<file path="src/rtl/pipe_pkg.sv">
// -----------------------------------------------------------------------------
// pipe_pkg
// Shared definitions for the processor's inter-stage registers: payload and
// control widths for every stage boundary, bit positions inside the ID/EX
// control bundle, and helpers that pack/unpack the ID/EX bundle.
// No ports (package).
// -----------------------------------------------------------------------------
package pipe_pkg;

    // IF/ID: instruction 32 + pc+4 32; ctrl carries only a "valid instruction" tag
    localparam int IFID_PAYLOAD_W  = 64;
    localparam int IFID_CTRL_W     = 1;

    // ID/EX: dataA 32 + dataB 32 + pcpp 32 + extendedSignal 32 + write register 4
    localparam int IDEX_PAYLOAD_W  = 132;
    localparam int IDEX_CTRL_W     = 10;

    // EX/MEM: aluResult 32 + dataB 32 + branch target 32 + write register 4
    localparam int EXMEM_PAYLOAD_W = 100;
    localparam int EXMEM_CTRL_W    = 5;

    // MEM/WB: readData 32 + aluResult 32 + write register 4
    localparam int MEMWB_PAYLOAD_W = 68;
    localparam int MEMWB_CTRL_W    = 2;

    // ID/EX control bit positions (ALUOp occupies [4:0])
    localparam int CTRL_ALUOP_LSB  = 0;
    localparam int CTRL_ALUOP_W    = 5;
    localparam int CTRL_ALUSRC     = 5;
    localparam int CTRL_MEMREAD    = 6;
    localparam int CTRL_MEMWRITE   = 7;
    localparam int CTRL_REGWRITE   = 8;
    localparam int CTRL_BRANCH     = 9;

    // ID/EX payload, dataA in the least significant bits
    typedef struct packed {
        logic [3:0]  wr_reg;
        logic [31:0] ext;
        logic [31:0] pcpp;
        logic [31:0] data_b;
        logic [31:0] data_a;
    } idex_payload_t;

    // ID/EX control, ALUOp in the least significant bits
    typedef struct packed {
        logic       branch;
        logic       reg_write;
        logic       mem_write;
        logic       mem_read;
        logic       alu_src;
        logic [4:0] alu_op;
    } idex_ctrl_t;

    function automatic logic [IDEX_PAYLOAD_W-1:0] idex_pack_payload(input idex_payload_t p);
        return p;
    endfunction

    function automatic idex_payload_t idex_unpack_payload(input logic [IDEX_PAYLOAD_W-1:0] v);
        return idex_payload_t'(v);
    endfunction

    function automatic logic [IDEX_CTRL_W-1:0] idex_pack_ctrl(input idex_ctrl_t c);
        logic [IDEX_CTRL_W-1:0] v;
        v = '0;
        v[CTRL_ALUOP_LSB +: CTRL_ALUOP_W] = c.alu_op;
        v[CTRL_ALUSRC]                    = c.alu_src;
        v[CTRL_MEMREAD]                   = c.mem_read;
        v[CTRL_MEMWRITE]                  = c.mem_write;
        v[CTRL_REGWRITE]                  = c.reg_write;
        v[CTRL_BRANCH]                    = c.branch;
        return v;
    endfunction

    function automatic idex_ctrl_t idex_unpack_ctrl(input logic [IDEX_CTRL_W-1:0] v);
        idex_ctrl_t c;
        c.alu_op    = v[CTRL_ALUOP_LSB +: CTRL_ALUOP_W];
        c.alu_src   = v[CTRL_ALUSRC];
        c.mem_read  = v[CTRL_MEMREAD];
        c.mem_write = v[CTRL_MEMWRITE];
        c.reg_write = v[CTRL_REGWRITE];
        c.branch    = v[CTRL_BRANCH];
        return c;
    endfunction

    // memToReg has no bit of its own: write-back comes from memory exactly
    // for loads, so it is derived from memRead.
    function automatic logic idex_mem_to_reg(input logic [IDEX_CTRL_W-1:0] v);
        return v[CTRL_MEMREAD];
    endfunction

endpackage

</file>
<file path="src/rtl/pipe_skid_slot.sv">
// -----------------------------------------------------------------------------
// pipe_skid_slot
// One pipeline entry: valid flag, payload and control bundle. State changes on
// the falling clock edge. clear (priority) empties the entry and zeroes ctrl
// while keeping the payload; load captures a new valid beat.
// Ports:
//   clock, reset_n       falling-edge clock, async active-low reset
//   load, clear          capture d_* / turn into a bubble
//   d_payload, d_ctrl    beat to capture
//   q_valid, q_payload, q_ctrl  registered entry contents
// -----------------------------------------------------------------------------
module pipe_skid_slot
    import pipe_pkg::*;
#(
    parameter int PAYLOAD_W = IDEX_PAYLOAD_W,
    parameter int CTRL_W    = IDEX_CTRL_W
) (
    input  logic                 clock,
    input  logic                 reset_n,
    input  logic                 load,
    input  logic                 clear,
    input  logic [PAYLOAD_W-1:0] d_payload,
    input  logic [CTRL_W-1:0]    d_ctrl,
    output logic                 q_valid,
    output logic [PAYLOAD_W-1:0] q_payload,
    output logic [CTRL_W-1:0]    q_ctrl
);

    logic                 valid_d, valid_q;
    logic [PAYLOAD_W-1:0] payload_d, payload_q;
    logic [CTRL_W-1:0]    ctrl_d, ctrl_q;

    // Next-state: clear beats load; a bubble keeps its stale payload
    always_comb begin
        valid_d   = valid_q;
        payload_d = payload_q;
        ctrl_d    = ctrl_q;
        if (clear) begin
            valid_d = 1'b0;
            ctrl_d  = '0;
        end else if (load) begin
            valid_d   = 1'b1;
            payload_d = d_payload;
            ctrl_d    = d_ctrl;
        end else begin
            valid_d   = valid_q;
        end
    end

    // Entry state register, falling edge
    always_ff @(negedge clock or negedge reset_n) begin
        if (!reset_n) begin
            valid_q   <= 1'b0;
            payload_q <= '0;
            ctrl_q    <= '0;
        end else begin
            valid_q   <= valid_d;
            payload_q <= payload_d;
            ctrl_q    <= ctrl_d;
        end
    end

    assign q_valid   = valid_q;
    assign q_payload = payload_q;
    assign q_ctrl    = ctrl_q;

endmodule

</file>
<file path="src/rtl/pipe_stage_reg.sv">
// -----------------------------------------------------------------------------
// pipe_stage_reg
// Inter-stage pipeline register with valid/ready handshake, optional skid
// entry, flush-to-bubble and asynchronous reset. State changes on the falling
// clock edge. Control is forced to zero whenever the stage holds a bubble.
// Ports:
//   clock, reset_n              falling-edge clock, async active-low reset
//   flush                       drop every held beat and the incoming one
//   in_valid/in_ready           upstream handshake
//   in_payload/in_ctrl          upstream beat
//   out_valid/out_ready         downstream handshake
//   out_payload/out_ctrl        main entry contents (ctrl zero on bubble)
//   occupancy                   beats held (0..2)
// -----------------------------------------------------------------------------
module pipe_stage_reg
    import pipe_pkg::*;
#(
    parameter int PAYLOAD_W = IDEX_PAYLOAD_W,
    parameter int CTRL_W    = IDEX_CTRL_W,
    parameter int SKID      = 1
) (
    input  logic                 clock,
    input  logic                 reset_n,
    input  logic                 flush,
    input  logic                 in_valid,
    output logic                 in_ready,
    input  logic [PAYLOAD_W-1:0] in_payload,
    input  logic [CTRL_W-1:0]    in_ctrl,
    output logic                 out_valid,
    input  logic                 out_ready,
    output logic [PAYLOAD_W-1:0] out_payload,
    output logic [CTRL_W-1:0]    out_ctrl,
    output logic [1:0]           occupancy
);

    logic                 main_valid_s;
    logic [PAYLOAD_W-1:0] main_payload_s;
    logic [CTRL_W-1:0]    main_ctrl_s;
    logic                 skid_valid_s;
    logic [PAYLOAD_W-1:0] skid_payload_s;
    logic [CTRL_W-1:0]    skid_ctrl_s;

    logic                 in_ready_s;
    logic                 handshake_s;
    logic                 main_free_s;
    logic                 main_load_s;
    logic                 main_clear_s;
    logic                 main_sel_skid_s;
    logic                 skid_load_s;
    logic                 skid_clear_s;
    logic [PAYLOAD_W-1:0] main_d_payload_s;
    logic [CTRL_W-1:0]    main_d_ctrl_s;

    // Upstream ready: with a skid entry it depends only on registered state,
    // so out_ready never reaches in_ready combinationally.
    always_comb begin
        in_ready_s = 1'b0;
        if (flush) begin
            in_ready_s = 1'b0;
        end else if (SKID != 0) begin
            in_ready_s = ~skid_valid_s;
        end else begin
            in_ready_s = out_ready | ~main_valid_s;
        end
    end

    assign handshake_s = in_valid & in_ready_s;
    assign main_free_s = ~main_valid_s | out_ready;

    // Entry load/clear decisions; flush overrides everything
    always_comb begin
        main_load_s     = 1'b0;
        main_clear_s    = 1'b0;
        main_sel_skid_s = 1'b0;
        skid_load_s     = 1'b0;
        skid_clear_s    = 1'b0;
        if (flush) begin
            main_clear_s = 1'b1;
            skid_clear_s = 1'b1;
        end else begin
            // Main refills from the older skid beat first to keep ordering
            if (main_free_s) begin
                if (skid_valid_s) begin
                    main_load_s     = 1'b1;
                    main_sel_skid_s = 1'b1;
                end else if (handshake_s) begin
                    main_load_s = 1'b1;
                end else begin
                    main_clear_s = 1'b1;
                end
            end else begin
                main_load_s = 1'b0;
            end
            // Skid drains on the first consume; a same-edge handshake refills it
            if (skid_valid_s && main_free_s) begin
                if (handshake_s) begin
                    skid_load_s = 1'b1;
                end else begin
                    skid_clear_s = 1'b1;
                end
            end else if (!main_free_s && handshake_s) begin
                skid_load_s = 1'b1;
            end else begin
                skid_load_s = 1'b0;
            end
        end
    end

    // Source mux for the main entry
    always_comb begin
        main_d_payload_s = in_payload;
        main_d_ctrl_s    = in_ctrl;
        if (main_sel_skid_s) begin
            main_d_payload_s = skid_payload_s;
            main_d_ctrl_s    = skid_ctrl_s;
        end else begin
            main_d_payload_s = in_payload;
            main_d_ctrl_s    = in_ctrl;
        end
    end

    pipe_skid_slot #(
        .PAYLOAD_W (PAYLOAD_W),
        .CTRL_W    (CTRL_W)
    ) u_main_slot (
        .clock     (clock),
        .reset_n   (reset_n),
        .load      (main_load_s),
        .clear     (main_clear_s),
        .d_payload (main_d_payload_s),
        .d_ctrl    (main_d_ctrl_s),
        .q_valid   (main_valid_s),
        .q_payload (main_payload_s),
        .q_ctrl    (main_ctrl_s)
    );

    if (SKID != 0) begin : g_skid
        pipe_skid_slot #(
            .PAYLOAD_W (PAYLOAD_W),
            .CTRL_W    (CTRL_W)
        ) u_skid_slot (
            .clock     (clock),
            .reset_n   (reset_n),
            .load      (skid_load_s),
            .clear     (skid_clear_s),
            .d_payload (in_payload),
            .d_ctrl    (in_ctrl),
            .q_valid   (skid_valid_s),
            .q_payload (skid_payload_s),
            .q_ctrl    (skid_ctrl_s)
        );
    end else begin : g_no_skid
        // Without a skid entry the skid controls can never matter
        logic unused_skid_s;
        assign skid_valid_s   = 1'b0;
        assign skid_payload_s = '0;
        assign skid_ctrl_s    = '0;
        assign unused_skid_s  = skid_load_s ^ skid_clear_s;
    end

    assign in_ready    = in_ready_s;
    assign out_valid   = main_valid_s;
    assign out_payload = main_payload_s;
    assign out_ctrl    = main_ctrl_s;
    assign occupancy   = {1'b0, main_valid_s} + {1'b0, skid_valid_s};

endmodule

</file>
<file path="config.mk">
export PLATFORM = ihp-sg13g2
export DESIGN_NAME = pipe_stage_reg
export DESIGN_NICKNAME = d
export VERILOG_FILES = /design/src/rtl/pipe_pkg.sv /design/src/rtl/pipe_skid_slot.sv /design/src/rtl/pipe_stage_reg.sv
export SDC_FILE = /design/constraint.sdc
export NUM_CORES = 1
export LEC_CHECK = 0
export BUFFER_PORTS_ARGS = -buffer_cell sg13g2_buf_2
export CELL_PAD_IN_SITES_DETAIL_PLACEMENT = 1
export CELL_PAD_IN_SITES_GLOBAL_PLACEMENT = 2
export CORE_MARGIN = 17
export CORE_UTILIZATION = 38
export CTS_CLUSTER_SIZE = 5
export DETAILED_ROUTE_END_ITERATION = 12
export GPL_TIMING_DRIVEN = 1
export PLACE_DENSITY = 0.89
export RECOVER_POWER = 25
export SLEW_MARGIN = 20
export SYNTH_ARGS = -nofsm -noshare
export SYNTH_HDL_FRONTEND = slang
export SYNTH_SLANG_ARGS = --single-unit
</file>
<file path="constraint.sdc">
create_clock -name clock -period 1.5 [get_ports clock]
set_clock_uncertainty 0.1 [all_clocks]
set_input_delay 0.15 -clock clock [delete_from_list [all_inputs] [get_ports clock]]
set_output_delay 0.15 -clock clock [all_outputs]
set_load 0.05 [all_outputs]
</file>
# ---- Word level (Yosys, flattened, before mapping)
# Index checks and enable logic that the tools add are counted.
dict set report word_totals {
  ff_bits 286
  wordCells 47
  out_inout_bits 146
  inputBits 147
}
dict set report op_classes {
  bitwise_logic 6
  reduce_logical 7
  addsub 1
  mux 27
}
# operator n
set op_table {}
lappend op_table {{$mux 132} 1}
lappend op_table {{$mux 10} 5}
lappend op_table {{$mux 1} 21}
lappend op_table {{$not 1->1} 4}
lappend op_table {{$reduce_and 2->1} 2}
lappend op_table {{$reduce_bool 2->1} 2}
lappend op_table {{$add 1x1->2} 1}
lappend op_table {{$logic_and 1x1->1} 2}
lappend op_table {{$and 1x1->1} 1}
lappend op_table {{$logic_not 1->1} 1}
lappend op_table {{$or 1x1->1} 1}

# ---- Longest topological paths before layout
dict set report depth {
  ltp_word 9
  depth_mapped 8
  ltp_nobuf 4
}

# ---- Modules after synthesis
# A second synthesis with hierarchy kept.
dict set report hier_totals {
  cells_unflattened 824
  area_unflattened_um2 23799.5
}
# module seq_area_each_um2 n_inst cells_each area_each_um2
set by_module_without_submodules {}
lappend by_module_without_submodules {pipe_skid_slot 7005.4 2 327 10258.6}
lappend by_module_without_submodules {pipe_stage_reg 0.0 1 170 3282.2}

==> results.yml <==
route:
  vias: 12300
  finalWirelength_mm: 78.7
  wl_metal2_mm: 44.8
  vias_per_cell: 6.33
  wl_metal4_mm: 6.19
  routedWlPerCell_um: 40.6
  metal3_length_mm: 27.7
  drt_pass1_iterations: 4
  initialDrtViolationCount: 963
  drc: 0
  ant_nets: 0
pwr:
  p_per_area_mw_per_mm2: 856
  p_leak_nw: 1550
  power.total_w: 0.0309
  vdd_drop_max_uv: 15100
sta:
  max_slew_margin: 0.885
  setup_viol: 471
  layout_setup_ws_ns: -0.490
  final_hold_viol_count: 0
  fin_tns_setup_ns: -79.99
  drv_fanout: 1
  whs_ns: 0.202
  worst_slew_pin_slew_ns: 0.289
  finalMaxSlewViolations: 0
  rsz0062_at_grt: "true"
worst_hold_path:
  min_path_type: "register to register"
  hp-start: "g_skid.u_skid_slot.q_ctrl[8]$_DFFE_NN0P_"
synthesis:
  synth_top_area_cell: "dfrbpq_1"
  synth_top_area_share: 0.630
  netlist_area_mm2: 0.0222
  syn_inst: 964
  synth_cell_types: 24
  ys_seq_elements: 286
  synth_comb_area_leader: "compound AO/OA/AOI/OAI gates"
  seq_area_frac_synth: 0.630
  yosys_warnings: 1
  muxShareOfSynthArea: 0.116
  avgSynthCellArea_um2: 23.1
  synth_compound_area_frac: 0.128
  yosys.area_share.simple: 0.0107
  synth_top_cells_by_area: "dfrbpq_1, mux2_1, a22oi_1"
  synthesis.nets: 1111
  synth_xor_area_frac: 0.000653
clocking:
  cts.path.max_buffers: 3
  cts_root_buf: "buf_8"
  clock-sinks: 286
  h-tree-depth: 4
  clk_pin_slew_ns: 0.02
  cts_buffers: 75
  ctsHoldBuffers: 0
  tritoncts: "built"
  insertion_delay_ns: 0.43
floorplanning:
  io_pins: 293
  dieArea_mm2: 0.0761
  coreArea_mm2: 0.0575
  rows: 63
  n_tap_cell: 0
  start_util: 0.387
  die_w_um: 276
  die_y_um: 276
global_routing:
  grt_pass1_wl_mm: 106
  overflow: 0
  grt_max_degree: 17
  first_global_vias: 12100
  grt.total_usage: 0.123
  antenna_found_initial: 0
flow_run:
  max-cap-violations: 0
finish:
  n_fill_cell: 3370
  drive_gt1_frac: 0.356
  diodes: 0
  final_nets: 2077
  final_cell_mix: "inv_1, buf_8, buf_1"
  syn2layout_area_growth_pct: 62.3
  final_common_cell: "inv_1"
worst_setup_path:
  cp-startpoint: "g_skid.u_skid_slot.q_valid$_DFFE_NN0P_"
  worstPathArrival_ns: 1.74
  path_cells: "or2_2 -> buf_8 -> inv_8 -> buf_8 -> buf_16"
  critPathTopFamily: "buffers and inverters"
  crit_fanout: 2
  crit_path_start_kind: "register"
  crit_slowest_cell: "dfrbpq_2"
  crit_type: "register to output pin"
  r2r-start: "g_skid.u_skid_slot.q_valid$_DFFE_NN0P_"
  cp_data_required_time_ns: 1.25
  slowest_delay_ns: 0.19
  end_kind: "output pin"
  cp_num_buf_inv: 4
  crit_path_frequent_cell: "buf_8"
placement:
  numPortBuffers: 292
  dpl.hpwl_mm: 39.8
  dp_slack_ns: -0.557
  place_congestion: 0.537
run_status:
  status: "finished, violations left"
  violations: "fanout limit, setup timing"
[Yosys cell counts]
library cell / instances
buf_2: 13
nor3_1: 3
inv_1: 154
buf_16: 20
nor3_2: 2
nor2b_2: 1
buf_4: 17
buf_1: 1
a21oi_1: 1
nor2_1: 2
nand2_1: 10
inv_2: 1
mux2_1: 142
dfrbpq_1: 286
xor2_1: 1
a22oi_1: 142
buf_8: 18
o21ai_1: 142
and2_1: 3
or3_1: 1
nand3_1: 1
nand2b_1: 1
nor2b_1: 1
or2_2: 1
[cell type report]
class                   count  area (µm²)  area share
clock buffers              82        3680       0.102
flip-flops and latches    286       14300       0.396
inverters                 154         851      0.0236
clock inverters           287        1560      0.0433
multi-input cells         454        5700       0.158
repair buffers            673       10000       0.278
[sequential cells by signal, summed over array words and instances, names as in the netlist]
signal / count
g_skid.u_skid_slot.q_payload: 132
g_skid.u_skid_slot.q_valid: 1
g_skid.u_skid_slot.q_ctrl: 10
u_main_slot.q_payload: 132
u_main_slot.q_valid: 1
u_main_slot.q_ctrl: 10
[tightest hold or removal path, delay by kind of cell, from the launching register on]
kind	cells	cell delay, ns
AOI/OAI and AO/OA	1	0.06
buffers and inverters	1	0.03
DFF	1	0.18
[final timing paths]
check	endpoint	slack [ns]	cells past startpoint
worst min-delay path	g_skid.u_skid_slot.q_ctrl[8]$_DFFE_NN0P_	0.20	2
worst min register to register	g_skid.u_skid_slot.q_ctrl[8]$_DFFE_NN0P_	0.20	2
worst max register to register	u_main_slot.q_payload[55]$_DFFE_NN0P_	0.02	9
min in group asynchronous	g_skid.u_skid_slot.q_payload[30]$_DFFE_NN0P_	0.83	1
max in group asynchronous	u_main_slot.q_payload[1]$_DFFE_NN0P_	-0.07	3
worst max-delay path	in_ready	-0.49	5
[per-layer routing]
metal	GRT usage	vias up	share of wire
Metal3	0.156	659	0.35
Metal4	0.0135	13	0.079
Metal1	-	5521	-
Metal2	0.346	6068	0.57
Metal5	0	-	0.00046
[stage by stage]
step / std cells / utilization / instance area (µm²)
after floorplan: 964 / - / 22500
after global routing: 1936 / 0.628 / 36100
final: 1936 / 0.628 / 36100
after detailed placement: 1392 / 0.469 / 27000
after CTS: 1860 / 0.618 / 35500
after global placement: 1392 / 0.469 / 27000
[kinds of logic (layout without fill, tap and decap cells)]
kind of cell | after synthesis | in the layout
buffers and inverters | 224 | 1196
flip-flops | 286 | 286
AO/OA/AOI/OAI | 285 | 285
XOR/XNOR | 1 | 1
multiplexers | 142 | 142
AND/OR/NAND/NOR | 26 | 26
[where the power goes]
part / total (W) / internal (W) / switching [W]
clock network: 0.0133 / 0.00844 / 0.00489
registers: 0.0131 / 0.0123 / 0.000761
logic: 0.00447 / 0.00226 / 0.00220
total: 0.0309 / 0.0230 / 0.00785
[repair_timing]
| item | CTS | global route |
|---|---|---|
| setup buffers | 100 | 77 |
| endpoints found under the setup margin | 400 | 427 |
| pin swaps | 4 | 11 |
| gates resized for setup | 461 | 27 |
(Power assumes the default switching activity.)
